<file path="src/rtl/serial_tx_arbiter.sv">
// serial_tx_arbiter: round-robin arbiter for four requesters that serialises the
// winner's frame (start bit, port, length, data, gap) onto a single serial line.
module serial_tx_arbiter (
    input  logic        clk,
    input  logic        rst,
    input  logic        clken,
    input  logic [3:0]  req,
    input  logic [15:0] req_len,
    input  logic [59:0] req_data,
    output logic [3:0]  grant,
    output logic        serOut,
    output logic        SerOutValid,
    output logic        busy,
    output logic        DONE
);
    localparam int NREQ   = 4;
    localparam int DATA_W = 15;

    typedef enum logic [2:0] {IDLE, START, PORT, LEN, DATA, GAP} state_t;

    state_t            state_q, state_d;
    logic [1:0]        ptr_q, ptr_d;
    logic [3:0]        cnt_q, cnt_d;
    logic [1:0]        port_q, port_d;
    logic [3:0]        len_q, len_d;
    logic [DATA_W-1:0] data_q, data_d;
    logic [3:0]        grant_q, grant_d;
    logic              ser_q, ser_d;
    logic              valid_q, valid_d;
    logic              busy_q, busy_d;
    logic              done_q, done_d;

    logic              found;
    logic [1:0]        win;
    logic [1:0]        idx;
    logic [3:0]        win_len;
    logic [DATA_W-1:0] win_data;

    // Winner is the first requester at or above the pointer, wrapping mod 4.
    always_comb begin
        found = 1'b0;
        win   = ptr_q;
        idx   = ptr_q;
        for (int k = 0; k < NREQ; k++) begin
            idx = ptr_q + 2'(k);
            if (!found && req[idx]) begin
                found = 1'b1;
                win   = idx;
            end
        end
        win_len  = req_len[{win, 2'b00} +: 4];
        win_data = req_data[14:0];
        case (win)
            2'd0: win_data = req_data[14:0];
            2'd1: win_data = req_data[29:15];
            2'd2: win_data = req_data[44:30];
            2'd3: win_data = req_data[59:45];
        endcase
    end

    always_comb begin
        state_d = state_q;
        ptr_d   = ptr_q;
        cnt_d   = cnt_q;
        port_d  = port_q;
        len_d   = len_q;
        data_d  = data_q;
        ser_d   = ser_q;
        valid_d = valid_q;
        grant_d = 4'b0000;
        done_d  = 1'b0;
        if (clken) begin
            case (state_q)
                IDLE: begin
                    if (found) begin
                        port_d  = win;
                        len_d   = win_len;
                        data_d  = win_data;
                        grant_d = 4'b0001 << win;
                        ptr_d   = win + 2'd1;
                        ser_d   = 1'b0;
                        cnt_d   = 4'd0;
                        state_d = START;
                    end
                end
                START: begin
                    state_d = PORT;
                    ser_d   = port_q[1];
                    cnt_d   = 4'd0;
                end
                PORT: begin
                    if (cnt_q == 4'd1) begin
                        state_d = LEN;
                        ser_d   = len_q[3];
                        cnt_d   = 4'd0;
                    end else begin
                        ser_d = port_q[0];
                        cnt_d = cnt_q + 4'd1;
                    end
                end
                // Length goes out MSB first; a zero length skips straight to the gap.
                LEN: begin
                    if (cnt_q == 4'd3) begin
                        cnt_d = 4'd0;
                        if (len_q != 4'd0) begin
                            state_d = DATA;
                            ser_d   = data_q[0];
                            valid_d = 1'b1;
                        end else begin
                            state_d = GAP;
                            ser_d   = 1'b1;
                        end
                    end else begin
                        ser_d = len_q[2'd2 - cnt_q[1:0]];
                        cnt_d = cnt_q + 4'd1;
                    end
                end
                DATA: begin
                    if (cnt_q == len_q - 4'd1) begin
                        state_d = GAP;
                        ser_d   = 1'b1;
                        valid_d = 1'b0;
                        cnt_d   = 4'd0;
                    end else begin
                        ser_d = data_q[cnt_q + 4'd1];
                        cnt_d = cnt_q + 4'd1;
                    end
                end
                GAP: begin
                    state_d = IDLE;
                    ser_d   = 1'b1;
                    done_d  = 1'b1;
                    cnt_d   = 4'd0;
                end
                default: state_d = IDLE;
            endcase
        end
        busy_d = (state_d != IDLE);
    end

    always_ff @(posedge clk) begin
        if (rst) begin
            state_q <= IDLE;
            ptr_q   <= 2'd0;
            cnt_q   <= 4'd0;
            port_q  <= 2'd0;
            len_q   <= 4'd0;
            data_q  <= '0;
            grant_q <= 4'b0000;
            ser_q   <= 1'b1;
            valid_q <= 1'b0;
            busy_q  <= 1'b0;
            done_q  <= 1'b0;
        end else begin
            state_q <= state_d;
            ptr_q   <= ptr_d;
            cnt_q   <= cnt_d;
            port_q  <= port_d;
            len_q   <= len_d;
            data_q  <= data_d;
            grant_q <= grant_d;
            ser_q   <= ser_d;
            valid_q <= valid_d;
            busy_q  <= busy_d;
            done_q  <= done_d;
        end
    end

    assign grant       = grant_q;
    assign serOut      = ser_q;
    assign SerOutValid = valid_q;
    assign busy        = busy_q;
    assign DONE        = done_q;
endmodule

</file>
<file path="config.mk">
export PLATFORM = ihp-sg13g2
export DESIGN_NAME = serial_tx_arbiter
export DESIGN_NICKNAME = d
export VERILOG_FILES = /design/src/rtl/serial_tx_arbiter.sv
export SDC_FILE = /design/constraint.sdc
export NUM_CORES = 1
export LEC_CHECK = 0
export BUFFER_PORTS_ARGS = -buffer_cell sg13g2_buf_4
export CORE_UTILIZATION = 45
export DETAILED_ROUTE_END_ITERATION = 16
export PLACE_DENSITY_LB_ADDON = 0.08
export SKIP_LAST_GASP = 1
export SLEW_MARGIN = 20
export SYNTH_ARGS = -nofsm -noshare
export SYNTH_HDL_FRONTEND = slang
export SYNTH_SLANG_ARGS = --single-unit
</file>
<file path="constraint.sdc">
create_clock -name clk -period 1.58 [get_ports clk]
set_input_delay 0.237 -clock clk [delete_from_list [all_inputs] [get_ports clk]]
set_output_delay 0.237 -clock clk [all_outputs]
set_load 0.02 [all_outputs]
</file>
==> impl.org, run 1 <==
** Pwr
- Leakage :: 329.6 nW
- Cell Pwr Density :: 359.9 mW/mm2
- Across the VDD grid, the largest voltage drop is 0.006455 V.

** Die
- During I/O placement, the number of pins put on the boundary was 91.
- For this configuration, the core starts out at a cell density of a little under half.
- From bottom edge to top edge, the die measures 143.4 um.
- Tap insertion was completed with 0 tapcells.
- The floorplan step defined a die boundary enclosing 0.02055 mm2.
- Placeable core region :: 0.01143 mm2
- Width of the die :: around 140 um
- Placement Rows :: 28

** Detailed routing
- Summed over all nets, wire length on Metal3 after detailed routing comes to 5.406 mm.
- Before antenna repair, the detailed router went through 4 iterations.
- The detailed router finished its first iteration with 143 violations.
- Routed length on Metal2 :: around 5.4 mm
- After detailed routing, the average wire length per cell comes to 24.60 um.
- Summing over every cut layer, the via total after detailed routing is 2,595.
- Using the TritonRoute via totals, the vias-per-cell ratio works out to 5.716.
- Detailed-routed wire length on Metal4 :: approximately 390 um
- For this block, the routed nets add up to 11.17 mm of wire.
- For this run, design rule violations remaining after detail routing come to 0.
- Post-route ant nets :: 0

** CTS
- H-tree levels :: 3
- The clock net in this run drives a total of 38 sinks.
- Hold-fix buffers at CTS :: 0
- Number of instances resized during post-cts repair :: 0
- Post-CTS Setup Repair Bufs :: 0
- CTS tree :: done
- Number of buffers between clock root and the deepest sink :: 2
- Clock-pin slew was measured on the worst setup and hold paths at 40 ps.
- The cell sitting at the root of the clock tree is a buf_4.
- The clock reaches the later pin of the worst-skew pair after 230 ps.
- CTS Buf Count :: 9

** Status
- The flow ran to the end, and the final reports show no timing, DRC or antenna violations.

** Global route
- Entering global routing, the biggest net connects 9 pins.
- Total gr overflow :: 0
- GRT Resource Usage Total :: roughly 7.7%
- Global-route wire length before repair :: 17.57 mm
- Number of global-route vias before repair :: 2,826
- Initial antenna violation count :: 0

** Logic synthesis
- Synth Register Bits :: 38
- Most area-hungry cell type in the Yosys netlist :: dfrbpq_1
- The top cell type by area accounts for 35.24% of the synthesized area.
- Number of instances in the synthesized netlist :: between 300 and 400
- Of the synthesized area, sequential elements account for 35.24%.
- For this run, the number of Yosys warnings is 1.
- The cell area that synthesis handed to floorplanning was 0.005284 mm2.
- Each instance of the synthesized netlist takes up on average 17.21 um2.
- Main area contributors after synthesis :: dfrbpq_1, mux2_1, a21o_1, and3_1, a21oi_1
- Top_reg_cell synth :: dfrbpq_1
- The synthesized netlist contains 35 unique library cells.

** STA
- Fin Clk Skew :: between 9 and 10 ps
- Setup violations remaining at the end of the flow were counted as 0.
- Post-layout minimum cycle time :: around 1400 ps
- Max-slew violation count :: 0
- Final period util :: 88.82%
- Setup slack of the critical path after layout :: 176.6 ps
- Pins over their fanout limit :: 0
- Least-Margin Pin Slew :: 386.9 ps
- Setup repair after global routing left no endpoint under its margin.
- Worst rel slew slack :: 84.57%
- Accumulated negative setup slack :: 0 ps
- Count of final hold-check violations :: 0
- Derived from the worst setup path, the maximum achievable clock frequency is 712.6 MHz.

** Placement
- Half-perimeter wire length of the detailed placement result :: 9.221 mm
- Gpl congestion :: 0.5811
- Total placed instance area :: 0.006811 mm2
- Port buffering added 90 buffers.
- Placement-stage worst setup slack :: between 100 and 150 ps

** Worst hold path
- The path class of the tightest hold or removal check is input pin to flip-flop.

** Cells and area
- Post-layout utilization of the core :: around three fifths
- Of the cells placed in the final design, the portion with a size suffix greater than 1 is 25.77%.
- Compared with the post-synthesis result, the final layout area differs by 31.59%.
- Number of antenna cells inserted :: 0
- The net count of the finished layout is around 540.
- The finished cells cover a little under 0.007 mm2.

** Setup path
- At the worst endpoint, the arrival time is 1510 ps.
- The critical path in this run is classified as flip-flop to flip-flop.
- CP startpoint kind :: flip-flop
- Data on the critical path is required at its endpoint by 1690 ps.
- STA classifies the critical path endpoint as a flip-flop.
- Of all nets on the critical path, the largest fanout is 8.

** Run
- Max-cap violations in this run came to 0.
==> worst max-delay path, cell delays in order, from the launching register on <==
cell and delay [ps]:
dfrbpq_1 250, nand2b_1 120, a21oi_1 80, nor3_1 150, buf_8 130, buf_2 140, mux2_1 190, mux2_1 130
a21o_1 120
==> logic make-up after synthesis <==
kind of cell | share of synthesized area (%)
flip-flops | 35.24
other | 0.1374
buffers and inverters | 8.242
XOR/XNOR | 1.648
AO/OA/AOI/OAI | 12.53
multiplexers | 23.11
AND/OR/NAND/NOR | 19.09
==> power breakdown <==
group | switching, mW | internal, mW
sequential | 0.0370 | 1.39
combinational | 0.243 | 0.404
clock | 0.214 | 0.212
total | 0.494 | 2.01
==> synthesized netlist by cell type (3+ instances only) <==
master	number
nand2_1	15
buf_2	10
dfrbpq_1	38
a221oi_1	5
buf_8	6
a21oi_1	17
nand4_1	3
xnor2_1	4
and2_1	4
mux2_1	61
nand3_1	3
o21ai_1	10
inv_1	10
nor4_1	7
nor2b_1	5
mux4_1	3
nor3_1	9
a21o_1	20
buf_1	4
nor2_1	21
nand2b_1	6
a22oi_1	7
and3_1	19
==> per-layer routing <==
metal	part of all wire [%]	vias up	track usage, %
Metal1	-	1399	-
Metal2	48	1131	17.69
Metal3	48	65	13.58
Metal4	3.5	0	0
Metal5	0	-	0
==> path summary, 6_finish.rpt <==
path | slack, ps | end | cells past startpoint | startpoint
worst max-delay path | 180 | data_q[10] | 8 | ptr_q[0]
worst min register to register | 310 | serOut | 2 | serOut
worst max register to register | 180 | data_q[10] | 8 | ptr_q[0]
worst min-delay path | 180 | port_q[0] | 2 | rst
==> per-stage QoR <==
step | total power, mW | instances | hold slack [ps]
6_report | 2.503 | 454 | 180.7
5_1_grt | 2.618 | 454 | 160.7
4_1_cts | 2.518 | 454 | 174.4
3_5_place_dp | 2.091 | 443 | 297.8
3_3_place_gp | 2.084 | 443 | 297.8
2_1_floorplan | 1.883 | 344 | 279.4
==> sequential cells by signal (all words and copies together) (netlist names) <==
signal,cells
serOut,1
state_q,3
port_q,2
grant,4
data_q,15
SerOutValid,1
DONE,1
cnt_q,4
ptr_q,2
busy,1
len_q,4
==> layout make-up <==
class / instances / area [um2]
Fill cell: 592 / 4478
Multi-Input combinational cell: 234 / 2979
Sequential cell: 38 / 1862
Timing Repair Buffer: 123 / 1640
Tie cell: 38 / 275.8
Clock buffer: 9 / 130.6
Inverter: 10 / 54.43
Clock inverter: 2 / 10.89
==> cells in the final DEF (no fill, tap or decap) <==
cell      count
a21o_1       20
a21oi_1      17
a21oi_2       1
a221oi_1      5
a22oi_1       7
and2_1        4
and3_1       19
and4_1        1
buf_1        19
buf_2         8
buf_4       101
buf_8         4
dfrbpq_1     38
inv_1        12
mux2_1       61
mux4_1        3
nand2_1      15
nand2b_1      6
nand2b_2      1
nand3_1       3
nand3b_1      2
nand4_1       3
nor2_1       21
nor2b_1       5
nor2b_2       2
nor3_1        9
nor4_1        7
o21ai_1      10
or2_1         2
or3_1         2
or4_1         2
tiehi        38
xnor2_1       4
xor2_1        2
Note: power is estimated with default switching activity, not from simulation.
==> run 2: changes to the inputs <==
Settings changed: PLACE_DENSITY_LB_ADDON 0.08 to 0.1.
==> run 2 against run 1 <==
Count of clock-buffer cells in the layout stayed put. Setup slack worse by 16 ps. Wire length is 4.8% higher. Non-clock buffer count is 1 higher.
==> impl.org, run 2 (same netlist as run 1, synthesis figures left out) <==
** Global route
- Largest net degree at the start of global routing :: 9 (unchanged)
- Global-route wire length before repair :: 18.24 mm (+3.8%)
- The number of antenna violations at the first check in global routing came to 0 (unchanged).
- The via count of the first global-routing pass came to 2,818 (-0.28%).
- The total global-route track usage came to 8.083% (+0.37 points).
- The remaining global-route overflow is 0 (unchanged).

** Detailed routing
- The violation count after the first detailed-route iteration is 193 (+35%).
- Residual DRC count :: 0 (unchanged)
- The number of optimization iterations in the first detailed-route pass came to 4 (unchanged).
- Detailed-route wire length :: 11.71 mm (+4.8%)
- The routed via count divided by cell count is 5.767 (+0.90%).
- Total number of vias :: 2,624 (+1.1%)
- Signal routing reaches up to Metal4.
- Post-route ant nets :: 0 (unchanged)
- Routed length on Metal2 :: 5.991 mm (+12%)
- The Metal4 layer wire length in the routed design is 354 um (-9.2%).
- The routed wire length per instance is 25.73 um (+4.6%).
- Metal3 Routed Length :: 5.359 mm (-0.87%)

** Cells and area
- The register with the most flip-flops in the final layout is data_q.
- Largest register FFs :: 15 (unchanged)
- Post-route cell area :: 0.006942 mm2 (-0.16%)
- The share of layout cells above drive strength 1 came to 25.27% (-0.50 points).
- Leaving out fill and tap cells, the most frequent cells in the layout are buf_4, mux2_1, dfrbpq_1, tiehi, buf_1.
- Area taken by flip-flops and latches :: 0.001862 mm2 (unchanged)
- Number of inserted filler cells in the final layout :: 622 (+5.1%)
- Layout Cells excl Fill :: 455 (+0.22%)
- Multi-input gate area :: 0.002987 mm2 (+0.24%)
- Most common library cell in the layout ignoring fill and taps :: buf_4
- Area growth, synth to finish :: 31.39%
- Final nets :: 538 (+0.19%)
- The number of diodes added for antenna fixing is 0 (unchanged).

** CTS
- TritonCTS built the clock tree.
- Clk slew on worst S/H paths :: 40 ps (about the same)
- The deepest level of the CTS H-tree was 3 (unchanged).
- The insertion delay of the later-clocked pin in the worst-skew pair is 220 ps (about the same).
- Number of buffers between clock root and the deepest sink :: 2 (unchanged)
- The number of sinks driven by the clock tree was 38 (unchanged).
- The tree is rooted in a buf_4.
- Hold-fix buffers at CTS :: 0 (unchanged)
- CTS Buf Count :: 9 (unchanged)

** STA
- The number of slew-limit violations in the final report was 0 (unchanged).
- Post-layout minimum cycle time :: 1419 ps (+15.74 ps)
- The headroom to the max-slew limit is 84.49% (about the same).
- The final clock period utilization by the worst path came to 89.82% (+1.0 points).
- Pins over their fanout limit :: 0 (unchanged)
- The final setup violation count is 0 (unchanged).
- The slew at the pin closest to its max-slew limit came to 389.0 ps (+2.011 ps).
- Setup slack of the critical path after layout :: 160.9 ps (-15.74 ps)
- The final hold violation count is 0 (unchanged).
- Achievable clock frequency :: 704.7 MHz (-1.1%)
- Accumulated negative setup slack :: 0 ps (unchanged)
- Unrepaired setup endpoints after global routing :: no
- The setup skew after layout was 5.610 ps (-3.905 ps).

** Setup path
- CP startpoint kind :: flip-flop
- The maximum cell stage delay along the critical path came to 250 ps (about the same).
- The biggest fanout along the worst timing path is 8 (unchanged).
- The total number of cells along the worst setup path is 9 (+1).
- The signal on the critical path passes through nand2b_1 > a21oi_1 > nor3_2 > buf_8 > buf_8 > buf_1 > mux2_1 > mux2_1 > a21o_1.
- Data arrival time of the worst path :: 1530 ps (+20 ps)
- The critical path is of the flip-flop to flip-flop type.
- Crit path capture type :: flip-flop
- On the critical path, the stage with the largest delay is an instance of dfrbpq_1.
- The data required time at the worst endpoint came to 1690 ps (about the same).
- Depth of the most critical reg-to-reg path :: 9 (+1)
- Cell type group with the largest total delay on the critical path :: buffers and inverters
- Crit path buf inv count :: 3 (+1)

** Die
- Width of the die :: 143.4 um (unchanged)
- The tap cell count was 0 (unchanged).
- Die Footprint :: 0.02055 mm2 (unchanged)
- The effective utilization at floorplan is 46.22% (unchanged).
- Boundary Pins :: 91 (unchanged)
- The vertical die dimension came to 143.4 um (unchanged).
- The standard-cell row count is 28 (unchanged).
- The placeable core region was 0.01143 mm2 (unchanged).

** Pwr
- Largest voltage drop on the vdd net :: 0.004377 V (-32%)
- Cell Pwr Density :: 361.9 mW/mm2 (+0.55%)
- Leakage :: 323.8 nW (-1.8%)
- The overall power after layout came to 2.512 mW (+0.39%).

** Placement
- Instance count after placement with tap cells included :: 444 (+0.23%)
- The number of buffers added on ports was 90 (unchanged).
- The half-perimeter wire length after detailed placement was 9.597 mm (+4.1%).
- Total placed instance area :: 0.006791 mm2 (-0.29%)
- Gpl congestion :: 0.5740 (-1.2%)
- The post-placement setup slack came to 14.46 ps (-90.10 ps).

** Status
- Status :: completed

** Run
- Max-capacitance violation count :: 0 (unchanged)

** Worst hold path
- The tightest min-delay check is of the input pin to flip-flop type.
- The worst hold path depth was 2 (unchanged).
-- run 2: changes by cell type in the layout (fill, tap and decap cells not counted), sizes merged --
cell / delta
buf: +1
-- run 2: path summary, 6_finish.rpt --
path	from	slack (ps)	end
setup reg to reg	ptr_q[0]	160	data_q[12]
hold reg to reg	port_q[1]	310	port_q[1]
hold / removal	rst	190	DONE
setup / recovery	ptr_q[0]	160	data_q[12]
-- run 2: report_power, final --
| group | internal [mW] | switching [mW] | total [mW] |
|---|---|---|---|
| clock network | 0.212 | 0.220 | 0.432 |
| registers | 1.39 | 0.0375 | 1.43 |
| logic | 0.403 | 0.248 | 0.651 |
| total | 2.01 | 0.505 | 2.51 |
-- run 2: through the flow --
stage / utilization (%) / hold WS, ps
floorplan: - / 279.4
global placement: 59.41 / 293.2
detailed placement: 59.41 / 299.7
CTS: 60.65 / 174.8
global route: 60.73 / 167.8
finish: 60.73 / 186.6
-- run 2: what timing repair did --
action	CTS	global route
endpoints found under the hold margin	0	0
resized for setup	0	2
setup buffers	0	0
endpoints found under the setup margin	0	6
-- run 2: final cells by class --
class                           instances  area share, %
Tie cell                               38          3.973
Clock buffer                            9          1.882
Sequential cell                        38          26.82
Timing Repair Buffer                  124          23.37
Multi-Input combinational cell        234          43.02
Clock inverter                          2         0.1568
Inverter                               10         0.7841
-- run 2: worst register-to-register path, delay by kind of cell, from the launching register on --
kind	cells	stage delay, ps
DFF	1	250
muxes	2	290
and+or+nand+nor	2	250
AOI/OAI and AO/OA	2	210
buffers and inverters	3	320
-- run 2: metal layers --
layer,up-vias,global-route usage (%)
Metal1,1397,-
Metal2,1173,20.05
Metal3,54,13.02
Metal4,0,0.04542
Metal5,-,0
==> run 3: changes to the inputs <==
Settings changed: CORE_UTILIZATION 45 to 32, GPL_TIMING_DRIVEN set to 0.
==> run 3 against run 2 <==
Non-clock buffer count grew 11. Total power rose by 2.1%. Via count rose by 1.6%. Sequential power about the same. Register-to-register slack got worse by 40 ps. Clock skew grew 2.9 ps. Count of clock-buffer cells in the layout is the same. Worst hold slack worse by 1.2 ps. First-iteration DRC count is 36% lower. Combinational power grew 5.8%.
==> impl.org, run 3 (same netlist as run 1, synthesis figures left out) <==
** Status
- Status :: completed

** Pwr
- Leakage :: 597.3 nW (+84%)
- The net switching power came to 537.9 uW (+6.5%).
- The part of the power in combinational logic was 26.9% (+1.0 points).
- Largest voltage drop on the vdd net :: 0.006968 V (+59%)
- Share of power burned in registers :: 55.6% (-1.3 points)
- The clock power share was 17.5% (+0.3 points).
- Net switching share of the total power :: 20.98% (+0.88 points)
- The power density over the cells is 357.1 mW/mm2 (-1.3%).
- Internal :: 2.026 mW (+0.92%)

** Detailed routing
- The Metal3 layer wire length in the routed design is 5.925 mm (+11%).
- Routed length on Metal2 :: 6.451 mm (+7.7%)
- The total number of vias was 2,667 (+1.6%).
- Initial detailed-routing violation count :: 124 (-36%)
- Detail-routed net length per standard cell :: 26.88 um (+4.5%)
- The routed via count divided by cell count came to 5.723 (-0.76%).
- Residual DRC count :: 0 (unchanged)
- Number of detailed-route iterations in the first pass :: 4 (unchanged)
- The Metal4 layer wire length in the routed design is 149 um (-58%).
- The routed wire length was 12.53 mm (+7.0%).
- The residual antenna-violating net count after detailed routing was 0 (unchanged).

** Cells and area
- Largest register FFs :: 15 (unchanged)
- Register with the most flip-flops :: data_q
- The count of placed standard cells in the final layout, fillers left out was 466 (+2.4%).
- The area growth from synthesis to layout is 35.89%.
- Final nets :: 549 (+2.0%)
- Commonest non-fill, non-tap cells in the layout :: buf_4, mux2_1, tiehi
- Most common library cell in the layout ignoring fill and taps :: buf_4
- The share of the core filled with cells in the final layout came to 44.91% (-16 points).
- The fill cell total of the finished layout came to 978 (+57%).
- The area occupied by registers was 0.001863 mm2 (about the same).
- Multi-input gate area :: 0.002983 mm2 (-0.12%)
- The number of diodes added for antenna fixing is 0 (unchanged).
- The share of layout cells above drive strength 1 was 29.40% (+4.1 points).

** Worst hold path
- Hold Path Class :: input pin to flip-flop
- Worst hold endpoint :: DONE
- The worst hold path depth was 3 (+1).
- The startpoint identified for the worst hold timing path is clken.

** STA
- The worst hold-check slack came to 185.4 ps (-1.192 ps).
- Max-slew violation count :: 0 (unchanged)
- The maximum clock frequency was 684.9 MHz (-2.8%).
- Endpoints failing setup :: 0 (unchanged)
- Final period util :: 92.42% (+2.6 points)
- Worst rel slew slack :: 79.89% (-4.6 points)
- Fin Clk Skew :: 8.556 ps (+2.946 ps)
- The post-route minimum period was 1460 ps (+41.03 ps).
- Count of final hold-check violations :: 0 (unchanged)
- Least-Margin Pin Slew :: 504.3 ps (+115.3 ps)
- Pins over their fanout limit :: 0 (unchanged)
- The post-route setup TNS was 0 ps (unchanged).
- Setup repair after global routing left no endpoint under its margin.
- The final worst slack was 119.8 ps (-41.03 ps).

** Die
- The floorplan die width came to 163.5 um (+14%).
- Number of well-tap cells placed :: 0 (unchanged)
- Placement Rows :: 33 (+18%)
- The area of the die came to 0.02673 mm2 (+30%).
- The placeable core region came to 0.01599 mm2 (+40%).
- Boundary Pins :: 91 (unchanged)
- The effective utilization at floorplan is 33.05% (-13 points).
- Die boundary height :: 163.5 um (+14%)

** Placement
- Placement-stage worst setup slack :: -106.8 ps (-121.3 ps)
- The half-perimeter wire length after detailed placement came to 10.39 mm (+8.3%).
- Gpl congestion :: 0.5794 (+0.94%)
- The post-placement cell count came to 452 (+1.8%).
- The number of buffers added on ports came to 90 (unchanged).

** Global route
- The total global-route track usage was 6.606% (-1.5 points).
- The maximum number of pins on one net before global-route repair was 9 (unchanged).
- Global-route wire length before repair :: 19.40 mm (+6.4%)
- The number of antenna violations at the first check in global routing is 0 (unchanged).
- Total gr overflow :: 0 (unchanged)
- Number of global-route vias before repair :: 2,885 (+2.4%)

** Setup path
- Cells along the critical path :: nand2b_1 > a21oi_1 > nor3_1 > buf_4 > buf_8 > buf_2 > mux2_1 > mux2_1 > a21o_1
- Data arrival time of the worst path :: 1580 ps (+50 ps)
- The slowest stage of the critical path is the dfrbpq_2 cell.
- The data required time at the worst endpoint came to 1700 ps (about the same).
- CP startpoint kind :: flip-flop
- The endpoint identified for the worst register-to-register timing path is data_q[12].
- Worst Path Max Fanout :: 8 (unchanged)
- Worst Setup Path Type :: flip-flop to flip-flop
- Depth of the most critical reg-to-reg path :: 9 (unchanged)
- Crit path capture type :: flip-flop
- Reg2Reg Setup Slack :: 120 ps (-40 ps)
- Crit path buf inv count :: 3 (unchanged)
- Delay contributed by the slowest stage of the critical path :: 220 ps (-30 ps)
- On the critical path the largest part of the delay comes from buffers and inverters.
- The worst register-to-register path begins at ptr_q[0].
- By instance count, the cell type seen most on the critical path is mux2_1.

** CTS
- The clock buffer count from CTS came to 9 (unchanged).
- CTS placed an instance of buf_4 at the clock tree root.
- CTS tree :: done
- The clock input transition at the sequential cells of the worst setup and hold paths came to 50 ps (about the same).
- The number of sinks driven by the clock tree is 38 (unchanged).
- Number of buffers between clock root and the deepest sink :: 2 (unchanged)
- The deepest level of the CTS H-tree came to 3 (unchanged).
- The insertion delay of the later-clocked pin in the worst-skew pair was 230 ps (about the same).

** Run
- Max-capacitance violation count :: 0 (unchanged)
==> run 3: changes by cell type in the layout (fill, tap and decap cells not counted) <==
| cell | delta |
|---|---|
| buf_1 | -10 |
| buf_16 | +2 |
| buf_2 | +15 |
| buf_4 | +1 |
| buf_8 | +3 |
| dfrbpq_1 | -1 |
| dfrbpq_2 | +1 |
| nand2_1 | -1 |
| nand2_2 | +1 |
| nor3_1 | +1 |
| nor3_2 | -1 |
==> run 3: routing by layer <==
metal | vias to the layer above | share of wire, % | track usage, %
Metal2 | 1209 | 51 | 15.92
Metal4 | 0 | 1.2 | 0
Metal1 | 1421 | - | -
Metal5 | - | 0 | 0
Metal3 | 37 | 47 | 11.00
==> run 3: power by group through the flow <==
stage                     sequential, mW  clock (mW)  combinational [mW]
final                               1.43       0.449               0.689
after floorplan                     1.44           0               0.447
after global placement              1.44           0               0.654
after global routing                1.43       0.503               0.753
after detailed placement            1.44           0               0.685
after CTS                           1.43       0.466               0.689
==> run 3: worst max-delay path by stage <==
| stage | startpoint | endpoint | cells past startpoint |
|---|---|---|---|
| after global routing | ptr_q[0] | len_q[0] | 9 |
| final | ptr_q[0] | data_q[12] | 9 |
| after global placement | req[0] | cnt_q[1] | 7 |
| after detailed placement | req[0] | len_q[2] | 8 |
| after CTS | ptr_q[0] | len_q[0] | 9 |
| after floorplan | req[0] | data_q[0] | 8 |
==> run 3: metrics by stage <==
step,cell area (um2),total power [mW]
6_report,7180,2.564
5_1_grt,7180,2.690
4_1_cts,7136,2.581
3_5_place_dp,6989,2.128
3_3_place_gp,6858,2.095
2_1_floorplan,5552,1.883
==> run 3: final cells by class <==
| class | instances | area share [%] |
|---|---|---|
| Multi-Input combinational cell | 234 | 41.55 |
| Sequential cell | 38 | 25.95 |
| Timing Repair Buffer | 111 | 20.62 |
| Buffer | 24 | 5.307 |
| Tie cell | 38 | 3.841 |
| Clock buffer | 9 | 1.820 |
| Inverter | 10 | 0.7582 |
| Clock inverter | 2 | 0.1516 |
==> run 3: timing repair <==
action,CTS,global route
hold buffers,0,0
endpoints found under the hold margin,0,0
pin swaps,0,1
endpoints found under the setup margin,11,25
setup buffers,0,3
resized for setup,3,9
==> run 3: worst reg2reg max path, stage delays in order (launching register included) <==
cell      delay (ps)
dfrbpq_2         220
nand2b_1          80
a21oi_1           80
nor3_1           120
buf_4            160
buf_8             90
buf_2            140
mux2_1           190
mux2_1           140
a21o_1           120
